## config.mk

```make
export PLATFORM = ihp-sg13g2
export DESIGN_NAME = xvc_drain_arb
export DESIGN_NICKNAME = d
export VERILOG_FILES = /design/src/rtl/xvc_drain_arb.sv
export SDC_FILE = /design/constraint.sdc
export NUM_CORES = 1
export LEC_CHECK = 0
export BUFFER_PORTS_ARGS = -buffer_cell sg13g2_buf_4
export CORE_ASPECT_RATIO = 1.1
export CORE_MARGIN = 17
export CORE_UTILIZATION = 30
export DETAILED_ROUTE_END_ITERATION = 8
export PLACE_DENSITY_LB_ADDON = 0.15
export SETUP_SLACK_MARGIN = 0.4
export SYNTH_ARGS = -nofsm -noshare
export SYNTH_HDL_FRONTEND = slang
export SYNTH_SLANG_ARGS = --single-unit
```

## constraint.sdc

```tcl
create_clock -name i_clk -period 3.77 [get_ports i_clk]
set_clock_uncertainty 0.15 [all_clocks]
set_input_delay 0.754 -clock i_clk [delete_from_list [all_inputs] [get_ports i_clk]]
set_output_delay 0.754 -clock i_clk [all_outputs]
set_load 0.01 [all_outputs]
```

## src/rtl/xvc_drain_arb.sv

```systemverilog
// xvc_drain_arb: read-side drain arbiter for the tagged multi-VC FIFO.
// Round-robins among VCs that have a head flit and downstream credit, pops the
// winner with a one-cycle read pulse and parks its head word in a single
// registered output link (valid/ready). Owns the per-VC downstream credit
// counters and a sticky credit-overflow flag.
module xvc_drain_arb #(
    parameter int VCN     = 8,
    parameter int D       = 11,
    parameter int CREDITS = 4,
    localparam int TW     = $clog2(VCN),
    localparam int CW     = $clog2(CREDITS + 1)
) (
    input  logic               i_clk,
    input  logic               i_sreset,
    input  logic [VCN*D-1:0]   i_fifo_dout,
    input  logic [VCN-1:0]     i_fifo_empty_n,
    output logic [VCN-1:0]     o_fifo_re,
    output logic               o_out_vld,
    output logic [D-1:0]       o_out_data,
    output logic [TW-1:0]      o_out_vc,
    input  logic               i_out_rdy,
    input  logic [VCN-1:0]     i_credit_ret,
    output logic               o_credit_ovf
);

    // Registered state
    logic [VCN-1:0][CW-1:0] r_credit;
    logic [TW-1:0]          r_ptr;
    logic                   r_out_vld;
    logic [D-1:0]           r_out_data;
    logic [TW-1:0]          r_out_vc;
    logic                   r_credit_ovf;

    // Combinational helpers
    logic [VCN-1:0]         w_elig;
    logic [VCN-1:0]         w_grant_oh;
    logic [VCN-1:0]         w_inc;
    logic [VCN-1:0]         w_dec;
    logic [VCN-1:0]         w_ovf_hit;
    logic [VCN-1:0][CW-1:0] w_credit_next;
    logic                   w_slot_free;
    logic                   w_found;
    logic                   w_grant;
    logic [TW-1:0]          w_win;
    logic [TW:0]            w_idx;
    logic [TW-1:0]          w_ptr_next;
    logic [D-1:0]           w_head;

    // The output slot can take a new flit if it is empty or being drained now.
    assign w_slot_free = ~r_out_vld | i_out_rdy;

    // Per-VC eligibility, one-hot grant decode and credit bookkeeping.
    // A same-cycle return and grant cancel out; a lone return at full credit
    // saturates the counter and raises the overflow flag instead.
    generate
        for (genvar gi = 0; gi < VCN; gi++) begin : g_vc
            assign w_elig[gi]        = i_fifo_empty_n[gi] & (r_credit[gi] != '0);
            assign w_grant_oh[gi]    = w_grant & (w_win == TW'(gi));
            assign w_ovf_hit[gi]     = i_credit_ret[gi] & ~w_grant_oh[gi]
                                       & (r_credit[gi] == CW'(CREDITS));
            assign w_inc[gi]         = i_credit_ret[gi] & ~w_grant_oh[gi]
                                       & (r_credit[gi] != CW'(CREDITS));
            assign w_dec[gi]         = w_grant_oh[gi] & ~i_credit_ret[gi];
            assign w_credit_next[gi] = w_inc[gi] ? r_credit[gi] + CW'(1) :
                                       w_dec[gi] ? r_credit[gi] - CW'(1) :
                                                   r_credit[gi];
        end
    endgenerate

    // Rotating priority search starting at the pointer; the index wraps at VCN
    // explicitly so non-power-of-two channel counts rotate correctly.
    always_comb begin
        w_found = 1'b0;
        w_win   = '0;
        w_idx   = '0;
        for (int k = 0; k < VCN; k++) begin
            w_idx = {1'b0, r_ptr} + (TW+1)'(k);
            if (w_idx >= (TW+1)'(VCN)) begin
                w_idx = w_idx - (TW+1)'(VCN);
            end
            if (!w_found && w_elig[w_idx[TW-1:0]]) begin
                w_found = 1'b1;
                w_win   = w_idx[TW-1:0];
            end
        end
    end

    assign w_grant    = w_slot_free & w_found;
    assign w_ptr_next = (w_win == TW'(VCN - 1)) ? '0 : w_win + TW'(1);
    assign w_head     = i_fifo_dout[w_win*D +: D];

    // Read pulse is suppressed while reset is held so the FIFO never pops
    // during or straight out of an asynchronous reset.
    assign o_fifo_re    = w_grant_oh & {VCN{~i_sreset}};
    assign o_out_vld    = r_out_vld;
    assign o_out_data   = r_out_data;
    assign o_out_vc     = r_out_vc;
    assign o_credit_ovf = r_credit_ovf;

    // Credit counters: start full, then track grants and returns.
    always_ff @(posedge i_clk or posedge i_sreset) begin
        if (i_sreset) begin
            r_credit <= {VCN{CW'(CREDITS)}};
        end else begin
            r_credit <= w_credit_next;
        end
    end

    // Sticky overflow flag, cleared only by reset.
    always_ff @(posedge i_clk or posedge i_sreset) begin
        if (i_sreset) begin
            r_credit_ovf <= 1'b0;
        end else if (|w_ovf_hit) begin
            r_credit_ovf <= 1'b1;
        end
    end

    // Round-robin pointer moves just past the winner on every grant.
    always_ff @(posedge i_clk or posedge i_sreset) begin
        if (i_sreset) begin
            r_ptr <= '0;
        end else if (w_grant) begin
            r_ptr <= w_ptr_next;
        end
    end

    // Output link register: load on grant, drop valid when drained with no
    // refill, otherwise hold the flit untouched under backpressure.
    always_ff @(posedge i_clk or posedge i_sreset) begin
        if (i_sreset) begin
            r_out_vld  <= 1'b0;
            r_out_data <= '0;
            r_out_vc   <= '0;
        end else if (w_grant) begin
            r_out_vld  <= 1'b1;
            r_out_data <= w_head;
            r_out_vc   <= w_win;
        end else if (i_out_rdy) begin
            r_out_vld  <= 1'b0;
        end
    end

endmodule

```

==> flow_summary.json, run 1 <==
{
  "status": "complete, no violations",
  "drv_fanout": 0,
  "cpPeakStageDelay_ps": 240,
  "routed_wirelength_mm": 25.3,
  "cp-start-kind": "input port",
  "synth.most_common_cell": "nor3_1",
  "io_buffers": 130,
  "yosys_warnings": 1,
  "hold-path-cell-count": 2,
  "grt_pass1_wl_mm": 37.5,
  "fillers": 1711,
  "syn_nets": 697,
  "r2r-end": "o_out_data[10]$_DFFE_PP0P_",
  "rr_worst_depth": 17,
  "initial_core_util_pct": 31.1,
  "root_buffer": "buf_8",
  "seq_area_frac_synth_pct": 25.1,
  "grt_pass1_vias": 5335,
  "instances_no_fill": 816,
  "worstHoldStart": "o_out_vc[2]$_DFFE_PP0P_",
  "wl_per_cell_um": 31.0,
  "grt_use_metal3_pct": 13.1,
  "ios": 131,
  "max_cap_violations": 0,
  "syn_area_um2": 8400,
  "row_count": 45,
  "drv_slew": 0,
  "critPathArrivalTime_ps": 2500,
  "crit_buf_inv": 5,
  "busiest_layer": "Metal2",
  "fp.dieH_um": 210,
  "cp_cell_sequence": "buf_8 > inv_1 > a21oi_2 > buf_1 > mux4_1 > or2_1 > nor4_2 > a21oi_1 > o21ai_1 > a22oi_1 > buf_1 > nand2b_2 > nor2_2 > buf_8",
  "drtPass1Iterations": 5,
  "grt_max_degree": 9,
  "antenna_found_initial": 0,
  "fmax_ghz": 0.293,
  "place_ws_ps": 106,
  "synth.area.top_cells": "dfrbpq_1, mux2_1, nor3_1",
  "clock_latency_ps": 180,
  "cts_hold_buf": 0,
  "layout-drive-gt1-share_pct": 27.0,
  "drc": 0,
  "tap_cells": 0,
  "cts_max_level": 3,
  "synth.distinct_cells": 35,
  "final.period_utilization_pct": 90.4,
  "worstMarginPinSlew_ps": 547,
  "overflow": 0,
  "relSlewSlack_pct": 78.2,
  "routabilityCongestion": 0.601,
  "cts.sink_count": 43,
  "dieWidth_um": 194,
  "finalNetCount": 920,
  "end_kind": "output port",
  "setup_violations": 0,
  "vias": 5268,
  "syn_to_final_growth_pct": 34.9,
  "setup_tns_ps": 0,
  "grt_use_metal2_pct": 19.5,
  "cts.path.max_buffers": 2,
  "crit_fanout": 4,
  "tritoncts": "built",
  "path_class": "in -> out",
  "period_needed_ps": 3410,
  "dp_hpwl_mm": 20.2,
  "antenna_left": 0,
  "seq_area_um2": 2110,
  "synth_top_area_cell": "dfrbpq_1",
  "vias_per_cell": 6.46,
  "core_area_um2": 27000,
  "drtIter0Drc": 349,
  "gr-usage-metal4_pct": 0.275,
  "hold_viol": 0,
  "cts_buffers": 9,
  "min_to": "o_out_vc[2]$_DFFE_PP0P_",
  "dieArea_um2": 40600,
  "synth_cells": 590,
  "avgSynthCellArea_um2": 14.2,
  "place_inst": 733,
  "gr-usage-all-layers_pct": 8.10,
  "diodes": 0,
  "synthFlopType": "dfrbpq_1",
  "holdWs_ps": 146,
  "regToRegStartpoint": "r_ptr[1]$_DFFE_PP0P_",
  "multiInputGateArea_um2": 5760,
  "critical_path.top_delay_family": "simple AND/OR/NAND/NOR gates",
  "clkTransAtPathRegs_ps": 30,
  "synthTopCellsByCount": "nor3_1, mux2_1, dfrbpq_1, a21oi_1, inv_1",
  "ys_ff_latch": 43,
  "critPathSlowestCell": "mux4_1",
  "synth_top_area_share_pct": 25.1,
  "finalWorstSetupSlack_ps": 362,
  "hold_class": "reg -> reg",
  "r2r_slack_ps": 640,
  "rsz0062_at_grt": "true",
  "required_ps": 2870
}
## cell families after synthesis
logic type,Yosys count,share of synthesized area [%]
flip-flops,43,25.1
buffers and inverters,83,8.40
AO/OA/AOI/OAI,108,13.5
multiplexers,78,19.5
AND/OR/NAND/NOR,262,30.8
XOR/XNOR,16,2.76
## per-stage QoR
stage	instance area (µm²)	util, %
global placement	10200	37.9
finish	11300	41.9
detailed placement	10200	37.9
CTS	10800	39.9
global route	11300	41.9
floorplan	8400	-
## worst reg2reg max path: stages (launching register included)
cell and delay [ps]:
dfrbpq_1 230, buf_1 230, buf_1 220, a21o_1 180, buf_1 90, mux4_1 230, nor2_1 70, a221oi_1 220
o21ai_1 120, a22oi_1 160, buf_1 110, buf_1 70, buf_2 130, buf_2 160, buf_2 170, mux2_1 210
nor4_2 140, mux2_1 110
## placed cells by master, fill, tap and decap left out, types with 2 or more instances in the layout
cell type,synthesis,routed
buf_2,11,13
buf_16,0,2
a22oi_1,15,15
nand4_1,5,5
or3_1,2,2
inv_4,0,2
and3_1,6,6
nand2_2,2,8
nor3_1,99,98
mux4_1,11,11
and2_1,13,13
dfrbpq_1,43,43
inv_1,30,33
nor2_1,27,19
nand2b_1,11,10
nor2_2,9,17
a21o_2,0,3
nand2_1,23,17
mux2_1,67,66
a21oi_2,2,13
nand3_1,17,17
buf_8,4,19
nand3b_1,5,5
a21o_1,17,14
a221oi_1,10,10
nor4_1,6,3
a21oi_1,36,25
buf_4,10,120
or2_1,9,9
buf_1,27,119
xnor2_1,15,15
or4_1,2,2
o21ai_1,28,28
nor4_2,15,18
and4_1,3,3
nor2b_1,8,7
## routing by layer
layer | vias to the layer above | routed length [µm]
Metal3 | 191 | 11400
Metal1 | 2642 | -
Metal5 | - | 2
Metal4 | 2 | 1150
Metal2 | 2433 | 12800
## flip-flops by register name (all words and copies together) (netlist names)
| signal | count |
|---|---|
| r_credit | 24 |
| o_out_vld | 1 |
| o_out_vc | 3 |
| o_out_data | 11 |
| r_ptr | 3 |
| o_credit_ovf | 1 |
## final cells by class
type	instances	share of cell area (%)
clock buffer	9	1.87
clock inverter	5	0.240
inverter	31	1.60
multi-input combinational	464	50.8
sequential	43	18.6
timing repair buffer	264	26.9
## repair_timing
item,4_1_cts,5_1_grt
endpoints found under the hold margin,0,0
pin swaps,8,18
setup endpoints to repair,18,19
setup buffers,29,40
resized for setup,15,48
## worst max path at each step
stage	from	endpoint	slack, ps	cells after the start
finish	i_fifo_empty_n[4]	o_fifo_re[3]	360	14
global route	i_fifo_empty_n[6]	o_fifo_re[3]	230	14
CTS	i_fifo_empty_n[7]	o_fifo_re[3]	400	14
detailed placement	i_fifo_empty_n[1]	o_out_data[10]$_DFFE_PP0P_	110	15
global placement	i_fifo_empty_n[2]	o_fifo_re[2]	240	13
floorplan	i_fifo_empty_n[5]	o_fifo_re[3]	630	12
Power of run 1 is not shown: default switching activity piles up to over one toggle a cycle in this logic, so the estimate is an artifact.
==> run 2, diff against run 1 <==
--- a/config.mk
+++ b/config.mk
@@ -6,7 +6,7 @@
 export NUM_CORES = 1
 export LEC_CHECK = 0
 export BUFFER_PORTS_ARGS = -buffer_cell sg13g2_buf_4
-export CORE_ASPECT_RATIO = 1.1
+export CORE_ASPECT_RATIO = 1.25
 export CORE_MARGIN = 17
 export CORE_UTILIZATION = 30
 export DETAILED_ROUTE_END_ITERATION = 8
==> run 2 against run 1 <==
  * Sequential share of layout area rose by 0.17 points
  * Via count fell by 0.15%
  * Critical path depth rose by 1
  * First-iteration DRC count rose by 21%
  * Cell area fell by 0.93%
  * Hold slack got worse by 0.99 ps
  * Sequential cell count did not move
  * Die area rose by 0.14%
  * Core utilization fell by 1.3 points
  * Critical endpoint is now o_fifo_re[4]
  * Global-route usage fell by 0.085 points
==> flow_summary.json, run 2 (synthesized netlist as in run 1, its figures left out) <==
{
  "grt_pass1_vias": 5232,
  "antenna_found_initial": 0,
  "overflow": 0,
  "cts_buffers": 9,
  "cts_max_level": 3,
  "startpoint": "i_fifo_empty_n[3]",
  "drtIter0Drc": 422,
  "path_class": "in -> out",
  "drtPass1Iterations": 4,
  "syn_to_final_growth_pct": 33.6,
  "cp_cell_sequence": "buf_4 > inv_2 > a21oi_2 > a21o_1 > buf_1 > mux4_1 > nor4_2 > buf_1 > nor4_2 > a21oi_2 > a22oi_1 > buf_1 > nand2_2 > nor2_2 > buf_4",
  "grt_pass1_wl_mm": 36.4,
  "drv_slew": 0,
  "io_buffers": 130,
  "grt_max_degree": 9,
  "critical_path.top_delay_family": "compound AO/OA/AOI/OAI gates",
  "crit_fanout": 7,
  "multiInputGateArea_um2": 5760,
  "crit_cells": 15,
  "final_common_cell": "buf_4",
  "regToRegStartpoint": "r_ptr[1]$_DFFE_PP0P_",
  "critPathSlowestCell": "mux4_1",
  "critPathArrivalTime_ps": 2480,
  "ios": 131,
  "r2r_slack_ps": 550,
  "fp.dieH_um": 221,
  "largest_register": "r_credit",
  "dp_hpwl_mm": 20.1,
  "rsz0062_at_grt": "true",
  "crit_buf_inv": 6,
  "finalWorstSetupSlack_ps": 386,
  "place_ws_ps": 120,
  "dieArea_um2": 40600,
  "final_cell_mix": "buf_4, buf_1, nor3_1, mux2_1, dfrbpq_1",
  "wl_metal3_mm": 10.8,
  "root_buffer": "buf_8",
  "worstMarginPinSlew_ps": 623,
  "max_cap_violations": 0,
  "drc": 0,
  "drv_fanout": 0,
  "required_ps": 2870,
  "setup_violations": 0,
  "setup_tns_ps": 0,
  "antenna_left": 0,
  "dpl-instance-area_um2": 10300,
  "rr_worst_depth": 23,
  "core_area_um2": 27600,
  "fmax_ghz": 0.296,
  "hold_class": "reg -> reg",
  "worstHoldStart": "o_out_vc[2]$_DFFE_PP0P_",
  "cts.path.max_buffers": 2,
  "cp-start-kind": "input port",
  "wirelength_metal2_mm": 12.4,
  "fillers": 1738,
  "final_area_um2": 11200,
  "diodes": 0,
  "clock_latency_ps": 180,
  "seq_area_um2": 2110,
  "status": "complete, no violations",
  "layout-drive-gt1-share_pct": 27.6,
  "cts.sink_count": 43,
  "vias_per_cell": 6.49,
  "tap_cells": 0,
  "wl_per_cell_um": 30.6,
  "routabilityCongestion": 0.604,
  "row_count": 49,
  "routed_wirelength_mm": 24.8,
  "route.metal4.wl_mm": 1.59,
  "dieWidth_um": 184,
  "end_kind": "output port",
  "initial_core_util_pct": 30.4,
  "hold_viol": 0,
  "clkTransAtPathRegs_ps": 30,
  "crit_top_cell": "buf_1",
  "cpPeakStageDelay_ps": 270,
  "tritoncts": "built",
  "largest_reg_flops": 24,
  "relSlewSlack_pct": 75.1,
  "cp-endpoint": "o_fifo_re[4]",
  "period_needed_ps": 3380,
  "finalNetCount": 915,
  "r2r-end": "o_credit_ovf$_DFFE_PP0P_",
  "vias": 5260,
  "final.period_utilization_pct": 89.8,
  "gr-usage-all-layers_pct": 8.01
}
==> run 2: cell types whose count changed in the layout (fill, tap and decap cells not counted), moves of 2 or more <==
cell	change
buf_1	-12
buf_4	+15
buf_8	-8
inv_4	-2
nand2_1	+3
nand2_2	-3
nand2b_1	-2
nand2b_2	+2
==> run 2: repair_timing <==
action	4_1_cts	5_1_grt
pin swaps	6	37
hold buffers	0	0
resized for setup	7	50
endpoints found under the setup margin	14	35
setup buffers	25	34
endpoints found under the hold margin	0	0
==> run 2: layout make-up <==
| cell class | count | area share (%) |
|---|---|---|
| clock buffers | 9 | 1.89 |
| clock inverters | 5 | 0.242 |
| inverters | 31 | 1.53 |
| multi-input cells | 464 | 51.3 |
| flip-flops and latches | 43 | 18.8 |
| repair buffers | 259 | 26.3 |
==> run 2: layer usage <==
metal | part of all wire, % | global-route usage [%] | up-vias
Metal1 | - | - | 2624
Metal5 | 0.0040 | 0 | -
Metal3 | 44 | 12.2 | 203
Metal2 | 50 | 20.4 | 2431
Metal4 | 6.4 | 0.398 | 2
==> run 2: worst min path at each step <==
stage,slack [ps],cells past startpoint,endpoint
after global routing,160,2,o_out_vc[2]$_DFFE_PP0P_
after detailed placement,140,2,o_out_vc[2]$_DFFE_PP0P_
after CTS,150,2,o_out_vc[2]$_DFFE_PP0P_
after global placement,140,2,o_out_vc[2]$_DFFE_PP0P_
after floorplan,130,1,r_credit[2]$_DFFE_PP1P_
final,150,2,o_out_vc[2]$_DFFE_PP0P_
==> run 2: worst register-to-register path, stage by stage (launching register included) <==
cell and delay, ps:
dfrbpq_1 290, buf_2 180, nand2b_1 100, a21oi_2 40, a21o_1 160, buf_1 80, mux4_1 280, nor4_1 300
nor4_2 110, a21oi_2 100, a22oi_1 120, buf_1 100, buf_1 70, buf_1 60, buf_1 60, buf_1 60
buf_1 70, buf_1 60, buf_1 60, buf_2 80, buf_8 90, o21ai_1 130, and4_1 180, nand4_1 130
==> run 2: through the flow <==
stage               util [%]  hold WS [ps]  std cells
global route            40.6           163        811
finish                  40.6           145        811
floorplan                  -           131        590
CTS                     38.8           148        777
global placement        37.1           143        738
detailed placement      37.1           139        738
Power of run 2 is left out for the same reason.
==> run 3, diff against run 2 <==
==> constraint.sdc (replaced) <==
create_clock -name i_clk -period 3.77 [get_ports i_clk]
set_clock_uncertainty 0.15 [all_clocks]
set_input_delay 0.1885 -clock i_clk [delete_from_list [all_inputs] [get_ports i_clk]]
set_output_delay 0.1885 -clock i_clk [all_outputs]
set_load 0.01 [all_outputs]
==> run 3 against run 2 <==
  * Sequential share of layout area grew 1.2 points
  * Sequential cell count is the same
  * Hold slack lost 80 ps
  * First-iteration DRC count shrank 21%
  * Wire length shrank 3.2%
  * Final cell count shrank 7.4%
  * Worst setup slack gained 310 ps
  * Fmax grew 10%
  * Cell area shrank 6.2%
  * Critical path depth grew 2
==> flow_summary.json, run 3 (synthesized netlist as in run 1, its figures left out) <==
{
  "tritoncts": "built",
  "status": "complete, no violations",
  "fp.dieH_um": 221,
  "clkTransAtPathRegs_ps": 30,
  "max_cap_violations": 0,
  "hold_class": "in -> reg",
  "drv_fanout": 0,
  "gr-usage-all-layers_pct": 7.93,
  "fmax_ghz": 0.325,
  "diodes": 0,
  "end_kind": "flip-flop",
  "cts.sink_count": 43,
  "layout-drive-gt1-share_pct": 23.7,
  "vias_per_cell": 6.56,
  "dp_hpwl_mm": 20.3,
  "largest_reg_flops": 24,
  "relSlewSlack_pct": 77.9,
  "tap_cells": 0,
  "cts_buffers": 9,
  "clock_latency_ps": 180,
  "setup_tns_ps": 0,
  "core_area_um2": 27600,
  "rsz0062_at_grt": "false",
  "row_count": 49,
  "largest_register": "r_credit",
  "grt_pass1_vias": 5058,
  "final_cell_mix": "buf_4, nor3_1, mux2_1, buf_1, dfrbpq_1",
  "final_common_cell": "buf_4",
  "antenna_left": 0,
  "drc": 0,
  "route.metal4.wl_um": 843,
  "antenna_found_initial": 0,
  "drv_slew": 0,
  "routed_wirelength_mm": 24.0,
  "hold_viol": 0,
  "wl_metal3_mm": 10.6,
  "initial_core_util_pct": 30.4,
  "cp-start-kind": "flip-flop",
  "wl_per_cell_um": 32.0,
  "worstMarginPinSlew_ps": 555,
  "fillers": 1802,
  "setup_violations": 0,
  "ios": 131,
  "dieArea_um2": 40600,
  "required_ps": 3680,
  "grt_pass1_wl_mm": 36.0,
  "period_needed_ps": 3080,
  "wirelength_metal2_mm": 12.5,
  "cts.path.max_buffers": 2,
  "root_buffer": "buf_8",
  "drtPass1Iterations": 4,
  "critPathArrivalTime_ps": 2990,
  "final.period_utilization_pct": 81.6,
  "cts_max_level": 3,
  "overflow": 0,
  "finalNetCount": 855,
  "io_buffers": 130,
  "grt_max_degree": 9,
  "syn_to_final_growth_pct": 25.3,
  "crit_fanout": 8,
  "vias": 4925,
  "path_class": "reg -> reg",
  "routabilityCongestion": 0.615,
  "dieWidth_um": 184,
  "drtIter0Drc": 335
}
run 3: changes by cell type in the layout (fill, tap and decap cells not counted), sizes merged:
cell,previous run,this run
buf,268,208
run 3: path summary, 6_finish.rpt:
check / startpoint / to / slack (ps) / depth (start not counted)
setup / recovery: r_ptr[1]$_DFFE_PP0P_ / o_out_data[1]$_DFFE_PP0P_ / 690 / 17
hold / removal: i_credit_ret[2] / r_credit[8]$_DFFE_PP1P_ / 70 / 3
setup reg to reg: r_ptr[1]$_DFFE_PP0P_ / o_out_data[1]$_DFFE_PP0P_ / 690 / 17
hold reg to reg: o_out_vc[2]$_DFFE_PP0P_ / o_out_vc[2]$_DFFE_PP0P_ / 150 / 2
max in group asynchronous: i_sreset / o_out_data[10]$_DFFE_PP0P_ / 2670 / 4
min in group asynchronous: i_sreset / r_credit[9]$_DFFE_PP0P_ / 210 / 2
run 3: final cells by class:
| class | instances | area [µm²] | share of cell area (%) |
|---|---|---|---|
| clock buffer | 9 | 212 | 2.02 |
| sequential | 43 | 2110 | 20.0 |
| multi-input combinational | 464 | 5600 | 53.1 |
| timing repair buffer | 199 | 2420 | 23.0 |
| inverter | 31 | 171 | 1.62 |
| clock inverter | 5 | 27.2 | 0.258 |
run 3: per-stage QoR:
| step | area [µm²] | setup slack, ps | utilization [%] | std cells | hold WS (ps) |
|---|---|---|---|---|---|
| finish | 10500 | 695 | 38.1 | 751 | 65.7 |
| global route | 10500 | 456 | 38.1 | 751 | 53.0 |
| CTS | 10500 | 562 | 37.9 | 749 | 44.0 |
| detailed placement | 10200 | 420 | 37.0 | 732 | 142 |
| global placement | 10200 | 561 | 37.0 | 732 | 138 |
| floorplan | 8400 | 1510 | - | 590 | 131 |
run 3: worst max-delay path, cell delays in order (launching register included):
cell	delay (ps)
dfrbpq_1	220
buf_2	150
buf_2	140
and2_1	90
o21ai_1	70
nand2_1	130
mux4_1	280
buf_1	150
nor4_2	220
a221oi_1	160
a21oi_2	200
buf_1	210
buf_2	160
buf_1	160
nor3_1	80
mux2_1	130
nor4_2	140
mux2_1	110
run 3: routing by layer:
layer	GRT usage (%)	vias up	share of wire, %
Metal1	-	2514	-
Metal2	20.2	2285	52
Metal3	12.3	126	44
Metal4	0.0773	0	3.5
Metal5	0	-	0
run 3: what timing repair did:
item	CTS	global route
resized for setup	0	4
pin swaps	1	1
endpoints found under the setup margin	4	12
endpoints found under the hold margin	0	0
hold buffers	0	0
setup buffers	3	2
Power of run 3 is left out for the same reason.
